## src/rtl/alu_writeback.sv

```systemverilog
// alu_writeback: two-entry write-back queue with strobe (ACC/HEAD) and req/ack (STACK/CACHE) delivery.
// Define WB_FORWARD_EN to drive fwd_valid/fwd_data from the youngest matching pending entry.
module alu_writeback (
    input  logic       clock,
    input  logic       reset_n,
    input  logic       wb_valid,
    output logic       wb_ready,
    input  logic [1:0] wb_dest,
    input  logic [7:0] wb_data,
    output logic       acc_we,
    output logic [7:0] acc_wdata,
    output logic       head_we,
    output logic [7:0] head_wdata,
    output logic       stack_req,
    output logic [7:0] stack_wdata,
    input  logic       stack_ack,
    output logic       cache_req,
    output logic [7:0] cache_wdata,
    input  logic       cache_ack,
    input  logic [1:0] hazard_src,
    output logic       hazard,
    output logic       busy,
    output logic       fwd_valid,
    output logic [7:0] fwd_data
);
    localparam logic [1:0] ACC = 2'd0, STACK = 2'd1, HEAD = 2'd2, CACHE = 2'd3;
    typedef enum logic [1:0] {IDLE, STROBE, REQ} state_t;
    state_t     state_q, state_d;
    logic [1:0] count_q, count_d;
    logic [1:0] qdest_q [2];
    logic [1:0] qdest_d [2];
    logic [7:0] qdata_q [2];
    logic [7:0] qdata_d [2];
    logic [1:0] fdest_q, fdest_d;
    logic [7:0] fdata_q, fdata_d;
    logic       wb_ready_q, wb_ready_d;
    logic [3:0] we_q, we_d;
    logic [7:0] wdata_q [4];
    logic [7:0] wdata_d [4];
    logic       accept, have_q, ack_hit, dispatch, pop, push, widx;
    logic [1:0] nxt_dest;
    logic [7:0] nxt_data;
    logic       hit0, hit1, hitf;

    // The in-flight entry lives outside the queue; an empty queue lets an accepted result bypass straight in.
    always_comb begin
        accept   = wb_valid && wb_ready_q;
        have_q   = count_q != 2'd0;
        nxt_dest = have_q ? qdest_q[0] : wb_dest;
        nxt_data = have_q ? qdata_q[0] : wb_data;
        ack_hit  = (fdest_q == STACK) ? stack_ack : cache_ack;
        dispatch = (state_q != REQ) && (have_q || accept);
        pop      = dispatch && have_q;
        push     = accept && (have_q || state_q == REQ);
        widx     = count_q[0] ^ pop;
        count_d  = count_q + {1'b0, push} - {1'b0, pop};
        qdest_d  = qdest_q;
        qdata_d  = qdata_q;
        if (pop) begin
            qdest_d[0] = qdest_q[1];
            qdata_d[0] = qdata_q[1];
        end
        if (push) begin
            qdest_d[widx] = wb_dest;
            qdata_d[widx] = wb_data;
        end
        state_d    = dispatch ? (nxt_dest[0] ? REQ : STROBE) : (state_q == REQ && !ack_hit) ? REQ : IDLE;
        fdest_d    = dispatch ? nxt_dest : fdest_q;
        fdata_d    = dispatch ? nxt_data : fdata_q;
        wb_ready_d = count_d != 2'd2;
        for (int d = 0; d < 4; d++) begin
            we_d[d]    = (state_d != IDLE) && (fdest_d == d[1:0]);
            wdata_d[d] = we_d[d] ? fdata_d : 8'h00;
        end
    end

    always_ff @(posedge clock) begin
        if (!reset_n) begin
            state_q    <= IDLE;
            count_q    <= 2'd0;
            fdest_q    <= 2'd0;
            fdata_q    <= 8'h00;
            wb_ready_q <= 1'b0;
            we_q       <= 4'h0;
            wdata_q    <= '{default: 8'h00};
        end else begin
            state_q    <= state_d;
            count_q    <= count_d;
            qdest_q    <= qdest_d;
            qdata_q    <= qdata_d;
            fdest_q    <= fdest_d;
            fdata_q    <= fdata_d;
            wb_ready_q <= wb_ready_d;
            we_q       <= we_d;
            wdata_q    <= wdata_d;
        end
    end

    assign wb_ready    = wb_ready_q;
    assign acc_we      = we_q[ACC];
    assign acc_wdata   = wdata_q[ACC];
    assign head_we     = we_q[HEAD];
    assign head_wdata  = wdata_q[HEAD];
    assign stack_req   = we_q[STACK];
    assign stack_wdata = wdata_q[STACK];
    assign cache_req   = we_q[CACHE];
    assign cache_wdata = wdata_q[CACHE];
    assign hit0        = (count_q != 2'd0) && (qdest_q[0] == hazard_src);
    assign hit1        = (count_q == 2'd2) && (qdest_q[1] == hazard_src);
    assign hitf        = (state_q != IDLE) && (fdest_q == hazard_src);
    assign hazard      = hit0 || hit1 || hitf;
    assign busy        = (count_q != 2'd0) || (state_q != IDLE);
`ifdef WB_FORWARD_EN
    assign fwd_valid = hazard;
    assign fwd_data  = hit1 ? qdata_q[1] : hit0 ? qdata_q[0] : hitf ? fdata_q : 8'h00;
`else
    assign fwd_valid = 1'b0;
    assign fwd_data  = 8'h00;
`endif
endmodule
```

## config.mk

```make
export PLATFORM = ihp-sg13g2
export DESIGN_NAME = alu_writeback
export DESIGN_NICKNAME = d
export VERILOG_FILES = /design/src/rtl/alu_writeback.sv
export SDC_FILE = /design/constraint.sdc
export NUM_CORES = 1
export LEC_CHECK = 0
export BUFFER_PORTS_ARGS = -buffer_cell sg13g2_buf_2
export CORE_MARGIN = 22
export CORE_UTILIZATION = 56
export DETAILED_ROUTE_END_ITERATION = 8
export PLACE_DENSITY = 0.92
export RECOVER_POWER = 50
export SLEW_MARGIN = 10
export SYNTH_ARGS = -nofsm -noshare
export SYNTH_HDL_FRONTEND = slang
export SYNTH_SLANG_ARGS = --single-unit
```

## constraint.sdc

```tcl
create_clock -name clock -period 1.2 [get_ports clock]
set_input_delay 0 -clock clock [delete_from_list [all_inputs] [get_ports clock]]
set_output_delay 0 -clock clock [all_outputs]
set_load 0.05 [all_outputs]
```

### Word-level counts from Yosys, hierarchy flattened

Index checks and enable logic that the tools add are counted.

* bits of input ports: 17
* register bits: 71
* memories kept: 0
* bits in latches: 0
* bits in writable memories: 0
* memory bits (read-only): 0

* $add $sub $neg: 2
* shifts and indexed selects: 0
* $mul: 0
* bitwise logic cells: 2
* equal/unequal tests: 11
* reductions and logical operators: 28
* magnitude comparators: 2
* muxes and demuxes: 18
* divide/modulo/power cells: 0

Operators with widths (count)
* two-way mux 8 bit: 4
* bitwise mux 16 bit: 1
* two-way mux 16 bit: 1
* two-way mux 2 bit: 7
* logical AND 1 bit: 13
* AND reduction 2 bit: 5
* demux 8 bit (select 1 bit): 1
* == test 2 bit, second input constant: 4
* == test 2 bit: 3
* nonzero test 2 bit: 3
* logical OR 1 bit: 5
* bitwise mux 4 bit: 1
* == test 2 x 1 -> 1 bit, second input constant: 2
* two-way mux 4 bit: 1
* != test 2 bit, second input constant: 2
* adder 2 x 1 -> 2 bit: 1
* demux 2 bit (select 1 bit): 1
* greater-or-equal comparator 2 bit, second input constant: 1
* zero test 2 bit: 1
* < comparator 2 x 1 -> 1 bit, second input constant: 1
* inverter 1 -> 2 bit: 1
* subtractor 2 x 1 -> 2 bit: 1
* zero test 1 bit: 1
* two-way mux 1 bit: 1
* XOR 1 bit: 1

### Logic depth before layout (Yosys ltp)

Gate-level depths: netlist (run 1).

* word-level depth: 12
* depth in mapped cells: 6
* mapped depth without buffers: 4

### Least setup slack after synthesis (run 1)

OpenSTA, ideal clock, no wires.

* path kind: register -> register
* from: reg wb_ready_q (netlist: wb_ready)
* to: reg wdata_q, in the netlist cache_wdata[0]
* arrival: 0.977 ns
* clock period less this slack: 1.106 ns
* cell stages (with the launch flop): 6
* path slack: 0.094 ns
* path through: dfrbpq_1 -> nand2_2 -> a21oi_2 -> buf_1 -> nand2_1 -> o21ai_1

* word-level cells in the longest chain between the ends: 7

RTL lines
* start, declared: RTL line 36 `logic wb_ready_q, wb_ready_d;`
* start signal, assigned: RTL line 93 `wb_ready_q <= wb_ready_d;`
* logical AND 1 bit *: RTL line 47 `accept = wb_valid && wb_ready_q;`
* logical OR 1 bit *: RTL line 52 `dispatch = (state_q != REQ) && (have_q || accept);`
* logical AND 1 bit *: RTL line 52
* two-way mux 2 bit (on tied branches): RTL line 68, 67
* == test 2 bit or nonzero test 2 bit (tied branches): RTL line 72 `we_d[d] = (state_d != IDLE) && (fdest_d == d[1:0]);`
* logical AND 1 bit: RTL line 72
* AND reduction 2 bit (no line)
* end signal, assigned: RTL line 95 `wdata_q <= wdata_d;`
* end, declared: RTL line 38 `logic [7:0] wdata_q [4];`

Mark *: on every way between the ends. The rest lies on a longest branch, timed or not.
A chain may end at the register's enable or synchronous reset.

### Worst setup path in the final report (run 1)

* from: reg count_q[0]
* to: reg qdata_q[15] in the netlist's numbering

* word-level cells in the longest chain between the ends: 12

RTL lines
* start, declared: RTL line 29 `logic [1:0] count_q, count_d;`
* start signal, assigned: RTL line 88 `count_q <= count_d;`
* nonzero test 2 bit: RTL line 48 `have_q = count_q != 2'd0;`
* logical OR 1 bit: RTL line 52
* logical AND 1 bit: RTL line 52
* logical AND 1 bit: RTL line 53 `pop = dispatch && have_q;`
* XOR 1 bit: RTL line 55 `widx = count_q[0] ^ pop;`
* inverter 1 -> 2 bit (implied by the code): RTL line 65 `qdata_d[widx] = wb_data;`
* greater-or-equal comparator 2 bit (implied by the code) or < comparator 2 x 1 -> 1 bit (tied branches): RTL line 65
* logical AND 1 bit (implied by the code): RTL line 65
* two-way mux 8 bit (implied by the code): RTL line 65
* demux 8 bit (select 1 bit): RTL line 65
* bitwise mux 16 bit: RTL line 65
* two-way mux 16 bit *: RTL line 63 `if (push) begin`
* end signal, assigned: RTL line 90 `qdata_q <= qdata_d;`
* end, declared: RTL line 32 `logic [7:0] qdata_q [2];`

Marked as above.

==> results of run 1 <==
[cell usage after synthesis, drive strengths merged, types with 12 or more instances]
master | number | area (sq um)
dfrbpq | 71 | 3480
o21ai | 47 | 426
nand2 | 42 | 308
inv | 33 | 180
buf | 30 | 259
mux2 | 22 | 399
a21oi | 15 | 142
nand2b | 13 | 118
nand3 | 13 | 118
nand4 | 13 | 142
or2 | 13 | 118
nor2 | 12 | 90.7
[cell families (layout without fill, tap and decap cells)]
family / Yosys count / in the layout / share of synthesized area
muxes: 22 / 22 / 0.0638
xor gates and xnor gates: 6 / 6 / 0.0139
and+or+nand+nor: 124 / 124 / 0.178
DFF: 71 / 71 / 0.556
AOI/OAI and AO/OA: 75 / 75 / 0.115
other: 2 / 80 / 0.00232
buffers and inverters: 63 / 166 / 0.0702
[through the flow]
stage | TNS, ns | hold slack (ns)
4_1_cts | 0 | 0.0286
3_5_place_dp | -0.00131 | 0.211
5_1_grt | -0.520 | 0.0276
6_report | -0.00401 | 0.0519
2_1_floorplan | 0 | 0.131
3_3_place_gp | 0 | 0.208
[flip-flops by register name (all words and copies together) (netlist names)]
name / count
head_wdata: 8
cache_wdata: 8
wb_ready: 1
fdest_q: 2
qdest_q: 4
fdata_q: 8
count_q: 2
state_q: 2
qdata_q: 16
acc_wdata: 8
stack_wdata: 8
we_q: 4
[path summary, 6_finish.rpt]
kind	from	to	slack, ns	depth (start not counted)
setup / recovery	count_q[0]$_SDFF_PN0_	qdata_q[15]$_DFFE_PP_	-0.004	7
hold / removal	wb_valid	count_q[1]$_SDFF_PN0_	0.05	5
setup reg to reg	count_q[0]$_SDFF_PN0_	qdata_q[15]$_DFFE_PP_	-0.004	7
hold reg to reg	qdata_q[12]$_DFFE_PP_	qdata_q[12]$_DFFE_PP_	0.30	2
[cells in the final DEF, fill, tap and decap left out, drive strengths merged, types with 15 or more instances in the layout]
cell	netlist	layout
o21ai	47	47
mux2	22	22
nand2	42	42
inv	33	42
dfrbpq	71	71
tiehi	1	71
a21oi	15	15
buf	30	111
[cell type report]
type                    count  area [sq um]
repair buffers            107          1020
multi-input cells         227          2340
tie cells                  80           581
clock inverters             9          49.0
flip-flops and latches     71          3480
fillers                   458          2680
clock buffers              17           392
inverters                  33           180
[power by group through the flow]
stage	logic [mW]	registers, mW	clock network, mW
floorplan	0.280	3.52	0
global placement	0.383	3.51	0
detailed placement	0.398	3.52	0
CTS	0.434	3.49	1.70
global route	0.494	3.50	1.80
finish	0.454	3.49	1.67
[repair_timing]
| action | 4_1_cts | 5_1_grt |
|---|---|---|
| setup buffers | 4 | 6 |
| setup endpoints to repair | 10 | 45 |
| endpoints found under the hold margin | 30 | 0 |
| resized for setup | 14 | 19 |
| gates cloned | 0 | 0 |
| hold buffers | 13 | 0 |
| pin swaps | 4 | 7 |
[worst reg2reg max path, delay by kind of cell (launching register included)]
family | cells | stage delay, ns
AO/OA/AOI/OAI | 2 | 0.26
AND/OR/NAND/NOR | 2 | 0.20
buffers and inverters | 3 | 0.42
flip-flops | 1 | 0.19
[layer usage]
metal / track usage / share of wire / vias to the layer above / routed length, um
Metal1: - / - / 1546 / -
Metal2: 0.204 / 0.54 / 1304 / 6590
Metal3: 0.112 / 0.41 / 118 / 4960
Metal4: 0.000421 / 0.048 / 2 / 578
Metal5: 0 / 0.000082 / - / 1
==> flow_summary_export.csv, run 1 <==
group,metric,value,unit
status,outcome,"finished with violations",
status,violations,"max-fanout violations, negative setup slack",
clocking,cts_tree,"built",
grt,grt_max_degree,17,
sta,setup_viol,1,
sta,fin_ws,-0.00401,ns
clocking,clock_latency,0.33,ns
detailed_routing,vias,2970,
setup_path,required,1.40,ns
detailed_routing,antenna_left,0,
pwr,power.share.clock,0.297,
setup_path,max_stage_delay,0.19,ns
detailed_routing,drt_wl_total,12100,um
sta,rsz0062_at_grt,"yes",
placed_design,dpl_cell_area,0.00728,sq mm
setup_path,worstPathBufferInverterCount,3,
yosys,synth_area,0.00625,sq mm
clocking,cts_made_buffers,17,
yosys,seq_area_frac_synth,0.556,
yosys,netlist_instances,363,
yosys,synth_cell_types,32,
grt,antenna_found_initial,0,
pwr,p_sw_frac,0.178,
setup_path,critPathArrivalTime,1.40,ns
sta,drv_fanout,1,
yosys,synth_seq_cells,71,
setup_path,cp_top_family,"buffers and inverters",
finish,drive_gt1_frac,0.127,
setup_path,startpoint_type,"flip-flop",
placed_design,dp.final_hpwl,9130,um
detailed_routing,drc,0,
clocking,cts_root_buffer,"buf_4",
finish,finalInstanceArea,0.00805,sq mm
pwr,powerDensity,697,mW/mm^2
floorplan,die_area,0.0224,sq mm
pwr,p_leak,220,nW
floorplan,die_height,150,um
grt,overflow,0,
pwr,p_switching,999,uW
floorplan,core,0.0107,sq mm
sta,tightest_slew,0.304,ns
floorplan,tapCellCount,0,
pwr,peakVddDrop,5.52,mV
finish,final_cells,544,
setup_path,critPathSlowestCell,"dfrbpq_2",
placed_design,placed_cells,495,
finish,utilization,0.750,
detailed_routing,vias_per_cell,5.46,
yosys,ys.flop_type,"dfrbpq_1",
sta,fmax,831,MHz
detailed_routing,wire_per_inst,22.3,um
sta,final.min_clock_period,1.20,ns
pwr,seqPwrFrac,0.622,
clocking,path_clk_slew,0.03,ns
clocking,clk_path_buf_depth,2,
sta,skew,0.00312,ns
pwr,internal_power,4.61,mW
finish,fin_nets,554,
yosys,syn_area_per_cell,17.2,sq um
job,cap_violations,0,
sta,drv_slew,0,
finish,syn_to_final_growth,28.7,%
grt,grt_pass1_vias,2896,
clocking,cts_max_level,4,
pwr,power,5.61,mW
finish,n_antenna_cell,0,
floorplan,rows,27,
placed_design,io_buffers,55,
floorplan,io_pins,65,
clocking,clock_sinks,71,
setup_path,path_cells,"nor2_2, buf_8, buf_1, nor2_1, o21ai_1, buf_2, a22oi_1",
grt,grt.total_usage,0.0761,
sta,hold_violations,0,
setup_path,endpoint_kind,"flip-flop",
detailed_routing,drt_iter0_markers,243,
floorplan,die_w,150,um
grt,grt_pass1_wl,18700,um
setup_path,path_class,"flip-flop to flip-flop",
pwr,p_comb_frac,0.081,
placed_design,routabilityCongestion,0.520,
sta,relSlewSlack,0.879,
sta,period_share,1.00,
detailed_routing,drt_pass1_iterations,4,
floorplan,start_util,0.583,
setup_path,path_max_fanout,8,
yosys,yosys_warnings,1,
placed_design,place_ws,-0.00131,ns
min_path,hold_class,"primary input to flip-flop",
Note: power is estimated with default switching activity, not from simulation.
==> run 2, diff against run 1 <==
--- a/config.mk
+++ b/config.mk
@@ -6,11 +6,12 @@
 export NUM_CORES = 1
 export LEC_CHECK = 0
 export BUFFER_PORTS_ARGS = -buffer_cell sg13g2_buf_2
+export CORE_ASPECT_RATIO = 0.7
 export CORE_MARGIN = 22
 export CORE_UTILIZATION = 56
 export DETAILED_ROUTE_END_ITERATION = 8
 export PLACE_DENSITY = 0.92
-export RECOVER_POWER = 50
+export RECOVER_POWER = 100
 export SLEW_MARGIN = 10
 export SYNTH_ARGS = -nofsm -noshare
 export SYNTH_HDL_FRONTEND = slang
==> run 2 against run 1 <==
- the run ends with max-fanout violations unresolved
- sequential share of layout area is 0.19 points lower
- first-iteration DRC count grew 2.9%
- maximum frequency is 1.7% higher
- non-clock buffer count is 6 higher
- cell area rose by 0.50%
- utilization down 1.0 points
- worst hold slack better by 0.012 ns
- largest cell class unchanged
- critical path depth decreased by 1
- clock power about the same
- critical path type is now flip-flop to primary output
==> flow_summary_export.csv, run 2 (same netlist as run 1, synthesis figures left out) <==
group,metric,value,unit
pwr,powerDensity,698,mW/mm^2
detailed_routing,wl_metal3,5480,um
floorplan,core,0.0109,sq mm
status,violations,"max-fanout violations",
setup_path,path_max_fanout,4,
status,outcome,"finished with violations",
clocking,cts_tree,"built",
placed_design,placed_cells,500,
grt,grt_max_degree,17,
setup_path,r2r_start,"count_q[0]$_SDFF_PN0_",
setup_path,crit_top_cell,"nor2_2",
detailed_routing,metal4WireLength,508,um
clocking,cts_max_level,4,
detailed_routing,drt_wl_total,12400,um
detailed_routing,drt_iter0_markers,250,
detailed_routing,vias,2979,
floorplan,rows,23,
grt,overflow,0,
clocking,cts_made_buffers,17,
pwr,peakVddDrop,9.78,mV
grt,grt_pass1_vias,2969,
grt,grt_pass1_wl,19000,um
min_path,hold_class,"primary input to flip-flop",
detailed_routing,drt-metal2-wl,6430,um
finish,final.fill_count,503,
finish,largest_register_ffs,16,
clocking,clk_path_buf_depth,2,
setup_path,worstPathBufferInverterCount,2,
sta,tightest_slew,0.234,ns
sta,rsz0062_at_grt,"yes",
clocking,cts_root_buffer,"buf_4",
pwr,p_leak,224,nW
setup_path,reg2reg_depth,7,
setup_path,critPathSlowestCell,"dfrbpq_2",
setup_path,reg2reg_to,"qdata_q[12]$_DFFE_PP_",
setup_path,r2r_slack,0.03,ns
min_path,holdPathStages,4,
pwr,internal_power,4.63,mW
detailed_routing,vias_per_cell,5.42,
sta,finalSetupTns,0,ns
setup_path,required,1.20,ns
clocking,clock_sinks,71,
grt,grt.total_usage,0.0744,
finish,syn_to_final_growth,29.3,%
clocking,path_clk_slew,0.04,ns
sta,setup_viol,0,
pwr,seqPwrFrac,0.619,
floorplan,die_height,132,um
setup_path,startpoint_type,"flip-flop",
pwr,p_comb_frac,0.084,
finish,fin_nets,560,
floorplan,tapCellCount,0,
finish,final_cell_mix,"71 x tiehi, 67 x dfrbpq_1, 66 x buf_1",
setup_path,path_class,"flip-flop to primary output",
setup_path,path_cells,"nor2_2, buf_2, nor2_2, a221oi_1, o21ai_1, buf_4",
detailed_routing,antenna_left,0,
floorplan,die_w,170,um
finish,final_cells,550,
placed_design,routabilityCongestion,0.534,
sta,drv_fanout,1,
sta,hold_violations,0,
finish,regMostFlops,"qdata_q",
setup_path,endpoint_kind,"primary output",
setup_path,max_stage_delay,0.20,ns
floorplan,io_pins,65,
sta,final.min_clock_period,1.18,ns
finish,layout_commonest_cell,"tiehi",
finish,drive_gt1_frac,0.127,
job,cap_violations,0,
sta,fmax,844,MHz
sta,drv_slew,0,
sta,period_share,0.987,
min_path,worstHoldStart,"wb_valid",
placed_design,dp.final_hpwl,9390,um
floorplan,die_area,0.0225,sq mm
min_path,whs_endpoint,"count_q[0]$_SDFF_PN0_",
grt,antenna_found_initial,0,
floorplan,start_util,0.572,
detailed_routing,drt_pass1_iterations,4,
setup_path,cp_top_family,"compound AO/OA/AOI/OAI gates",
detailed_routing,wire_per_inst,22.6,um
pwr,power.share.clock,0.297,
sta,skew,0.00508,ns
finish,n_antenna_cell,0,
placed_design,io_buffers,55,
sta,relSlewSlack,0.907,
pwr,p_sw_frac,0.181,
setup_path,critPathArrivalTime,1.18,ns
clocking,clock_latency,0.33,ns
detailed_routing,drc,0,
pwr,p_switching,1.02,mW
==> run 2: cell types whose count changed in the layout (fill, tap and decap cells not counted), moves of 2 or more <==
cell     before  now
nor2_2        2    4
nor2_1       10    8
buf_1        60   66
nand2_2       4    2
nand2_1      38   40
==> run 2: repair_timing <==
item / CTS / global route
setup buffers: 1 / 10
hold endpoints to repair: 29 / 0
setup endpoints to repair: 1 / 33
hold buffers: 13 / 0
pin swaps: 1 / 10
resized for setup: 5 / 17
==> run 2: stage by stage <==
step,setup slack [ns],instance area (sq um),total power [mW],util,hold slack (ns)
6_report,0.0156,8090,5.65,0.740,0.0635
2_1_floorplan,0.0941,6820,3.80,-,0.131
5_1_grt,-0.0821,8090,5.83,0.740,0.0741
3_5_place_dp,0.0494,7340,3.94,0.672,0.211
3_3_place_gp,0.116,7340,3.91,0.672,0.207
4_1_cts,0.0159,8020,5.64,0.733,0.0504
==> run 2: worst max path at each step <==
stage / endpoint / slack [ns] / depth (start not counted) / from
floorplan: cache_wdata[0]$_SDFF_PN0_ / 0.09 / 5 / wb_ready$_SDFF_PN0_
global route: hazard / -0.08 / 6 / count_q[0]$_SDFF_PN0_
global placement: qdata_q[4]$_DFFE_PP_ / 0.12 / 5 / state_q[0]$_SDFF_PN0_
CTS: hazard / 0.02 / 5 / fdest_q[0]$_SDFF_PN0_
detailed placement: head_wdata[5]$_SDFF_PN0_ / 0.05 / 5 / wb_ready$_SDFF_PN0_
finish: hazard / 0.02 / 6 / count_q[0]$_SDFF_PN0_
==> run 2: power groups by stage <==
stage	sequential (mW)	combinational, mW	clock, mW
after floorplan	3.52	0.280	0
after global placement	3.52	0.391	0
after detailed placement	3.53	0.410	0
after CTS	3.50	0.439	1.71
after global routing	3.51	0.513	1.81
final	3.50	0.473	1.68
==> run 2: area by class of cell <==
type	count	area, sq um	share of cell area
sequential	71	3490	0.431
multi-input combinational	227	2340	0.290
timing repair buffer	113	1060	0.131
tie	80	581	0.0718
clock buffer	17	392	0.0485
inverter	33	180	0.0222
clock inverter	9	49.0	0.00606
==> run 2: worst register-to-register path, stage by stage, from the launching register on <==
cell	delay [ns]
dfrbpq_2	0.20
nor2_2	0.10
buf_2	0.11
buf_1	0.10
nor2_1	0.05
o21ai_1	0.18
buf_2	0.19
a22oi_1	0.10
==> run 2: layer usage <==
layer | GRT usage | part of all wire | vias to the layer above
Metal4 | 0.00242 | 0.041 | 0
Metal1 | - | - | 1551
Metal2 | 0.184 | 0.52 | 1318
Metal3 | 0.119 | 0.44 | 110
Metal5 | 0 | 0 | -
==> run 3, diff against run 2 <==
==> constraint.sdc (replaced) <==
create_clock -name clock -period 1.3 [get_ports clock]
set_input_delay 0 -clock clock [delete_from_list [all_inputs] [get_ports clock]]
set_output_delay 0 -clock clock [all_outputs]
set_load 0.05 [all_outputs]
==> run 3 against run 2 <==
- the run still ends with max-fanout violations unresolved
- worst hold slack better by 0.016 ns
- global-route usage up 0.36 points
- routed wire length up 3.0%
- via count down 3.1%
- final cell count down 2.4%
- setup slack better by 0.066 ns
- combinational power down 13%
- clock power down 7%
- largest cell class unchanged
==> flow_summary_export.csv, run 3 (same netlist as run 1, synthesis figures left out) <==
group,metric,value,unit
floorplan,die_height,132,um
finish,final_cells,537,
pwr,powerDensity,658,mW/mm^2
pwr,p_sw_frac,0.181,
clocking,clock_latency,0.33,ns
pwr,peakVddDrop,17.7,mV
finish,syn_to_final_growth,26.2,%
floorplan,tapCellCount,0,
grt,grt_max_degree,17,
detailed_routing,antenna_left,0,
pwr,internal_power,4.25,mW
finish,drive_gt1_frac,0.0894,
sta,drv_fanout,1,
sta,skew,0.00509,ns
pwr,p_leak,234,nW
sta,drv_slew,0,
placed_design,placed_cells,497,
finish,register_area,0.00348,sq mm
grt,grt.total_usage,0.0780,
detailed_routing,drt_pass1_iterations,4,
detailed_routing,vias_per_cell,5.37,
clocking,cts_root_buffer,"buf_4",
sta,hold_violations,0,
setup_path,path_max_fanout,8,
grt,antenna_found_initial,0,
detailed_routing,drt_wl_total,12800,um
grt,grt_pass1_vias,2968,
min_path,holdPathStages,4,
sta,relSlewSlack,0.856,
finish,n_antenna_cell,0,
status,outcome,"finished with violations",
sta,tightest_slew,0.361,ns
job,cap_violations,0,
floorplan,core,0.0109,sq mm
sta,rsz0062_at_grt,"no",
detailed_routing,drt_iter0_markers,155,
finish,regMostFlops,"qdata_q",
grt,overflow,0,
finish,fin_nets,547,
placed_design,dp.final_hpwl,9890,um
setup_path,endpoint_kind,"flip-flop",
finish,multi_input_area,0.00232,sq mm
setup_path,path_class,"flip-flop to flip-flop",
detailed_routing,drc,0,
floorplan,die_area,0.0225,sq mm
detailed_routing,vias,2886,
placed_design,io_buffers,55,
finish,layout_commonest_cell,"tiehi",
floorplan,rows,23,
grt,grt_pass1_wl,19600,um
clocking,path_clk_slew,0.04,ns
finish,final.fill_count,504,
floorplan,die_w,170,um
floorplan,start_util,0.572,
sta,final.min_clock_period,1.22,ns
placed_design,routabilityCongestion,0.532,
finish,largest_register_ffs,16,
finish,final_cell_mix,"71 x tiehi, 68 x dfrbpq_1, 66 x buf_1",
sta,fmax,821,MHz
sta,period_share,0.937,
clocking,cts_made_buffers,17,
status,violations,"max-fanout violations",
setup_path,r2r_slack,0.08,ns
sta,finalSetupTns,0,ns
setup_path,startpoint_type,"flip-flop",
setup_path,reg2reg_depth,5,
pwr,power.share.clock,0.300,
clocking,clock_sinks,71,
pwr,seqPwrFrac,0.621,
finish,utilization,0.722,
pwr,power,5.19,mW
clocking,cts_tree,"built",
detailed_routing,wire_per_inst,23.8,um
pwr,p_switching,942,uW
floorplan,io_pins,65,
setup_path,required,1.51,ns
sta,setup_viol,0,
clocking,cts_max_level,4,
clocking,clk_path_buf_depth,2,
min_path,hold_class,"primary input to flip-flop",
pwr,p_comb_frac,0.079,
setup_path,critPathArrivalTime,1.43,ns
-- run 3: cell count changes in the layout (fill, tap and decap cells not counted), sizes merged --
cell	previous run	this run
buf	117	104
-- run 3: final cells by class --
type                    count  share of cell area
flip-flops and latches     71               0.441
multi-input cells         227               0.294
repair buffers            100               0.112
tie cells                  80              0.0736
clock buffers              17              0.0497
inverters                  33              0.0228
clock inverters             9             0.00621
-- run 3: power by group through the flow --
stage               sequential (mW)  combinational, mW  clock (mW)
floorplan                      3.25              0.258           0
global placement               3.24              0.357           0
detailed placement             3.25              0.377           0
CTS                            3.22              0.403        1.58
global route                   3.24              0.454        1.67
finish                         3.22              0.410        1.56
-- run 3: what timing repair did --
| item | 4_1_cts | 5_1_grt |
|---|---|---|
| hold endpoints to repair | 30 | 0 |
| hold buffers | 13 | 0 |
| gates resized for setup | 0 | 4 |
| setup buffers | 0 | 1 |
| endpoints found under the setup margin | 0 | 13 |
-- run 3: stage by stage --
stage	cell area (sq um)	setup slack, ns	hold slack, ns
3_3_place_gp	7290	0.144	0.202
2_1_floorplan	6820	0.194	0.131
6_report	7890	0.0814	0.0799
4_1_cts	7940	0.0556	0.0632
5_1_grt	7890	0.00953	0.0608
3_5_place_dp	7290	0.0898	0.213
-- run 3: layer usage --
| metal | vias up | GRT usage | routed length, um |
|---|---|---|---|
| Metal1 | 1532 | - | - |
| Metal2 | 1267 | 0.196 | 6730 |
| Metal3 | 85 | 0.122 | 5500 |
| Metal4 | 2 | 0.00302 | 555 |
| Metal5 | - | 0 | 8 |
-- run 3: final timing paths --
kind,startpoint,to
hold / removal,wb_valid,qdest_q[0]$_DFFE_PP_
setup / recovery,state_q[0]$_SDFF_PN0_,qdata_q[1]$_DFFE_PP_
setup reg to reg,state_q[0]$_SDFF_PN0_,qdata_q[1]$_DFFE_PP_
hold reg to reg,qdata_q[11]$_DFFE_PP_,qdata_q[11]$_DFFE_PP_
-- run 3: worst max-delay path, stage by stage, from the launching register on --
cell      delay (ns)
dfrbpq_1        0.20
nand2b_1        0.21
mux2_1          0.19
nand4_1         0.13
buf_1           0.21
mux2_1          0.17
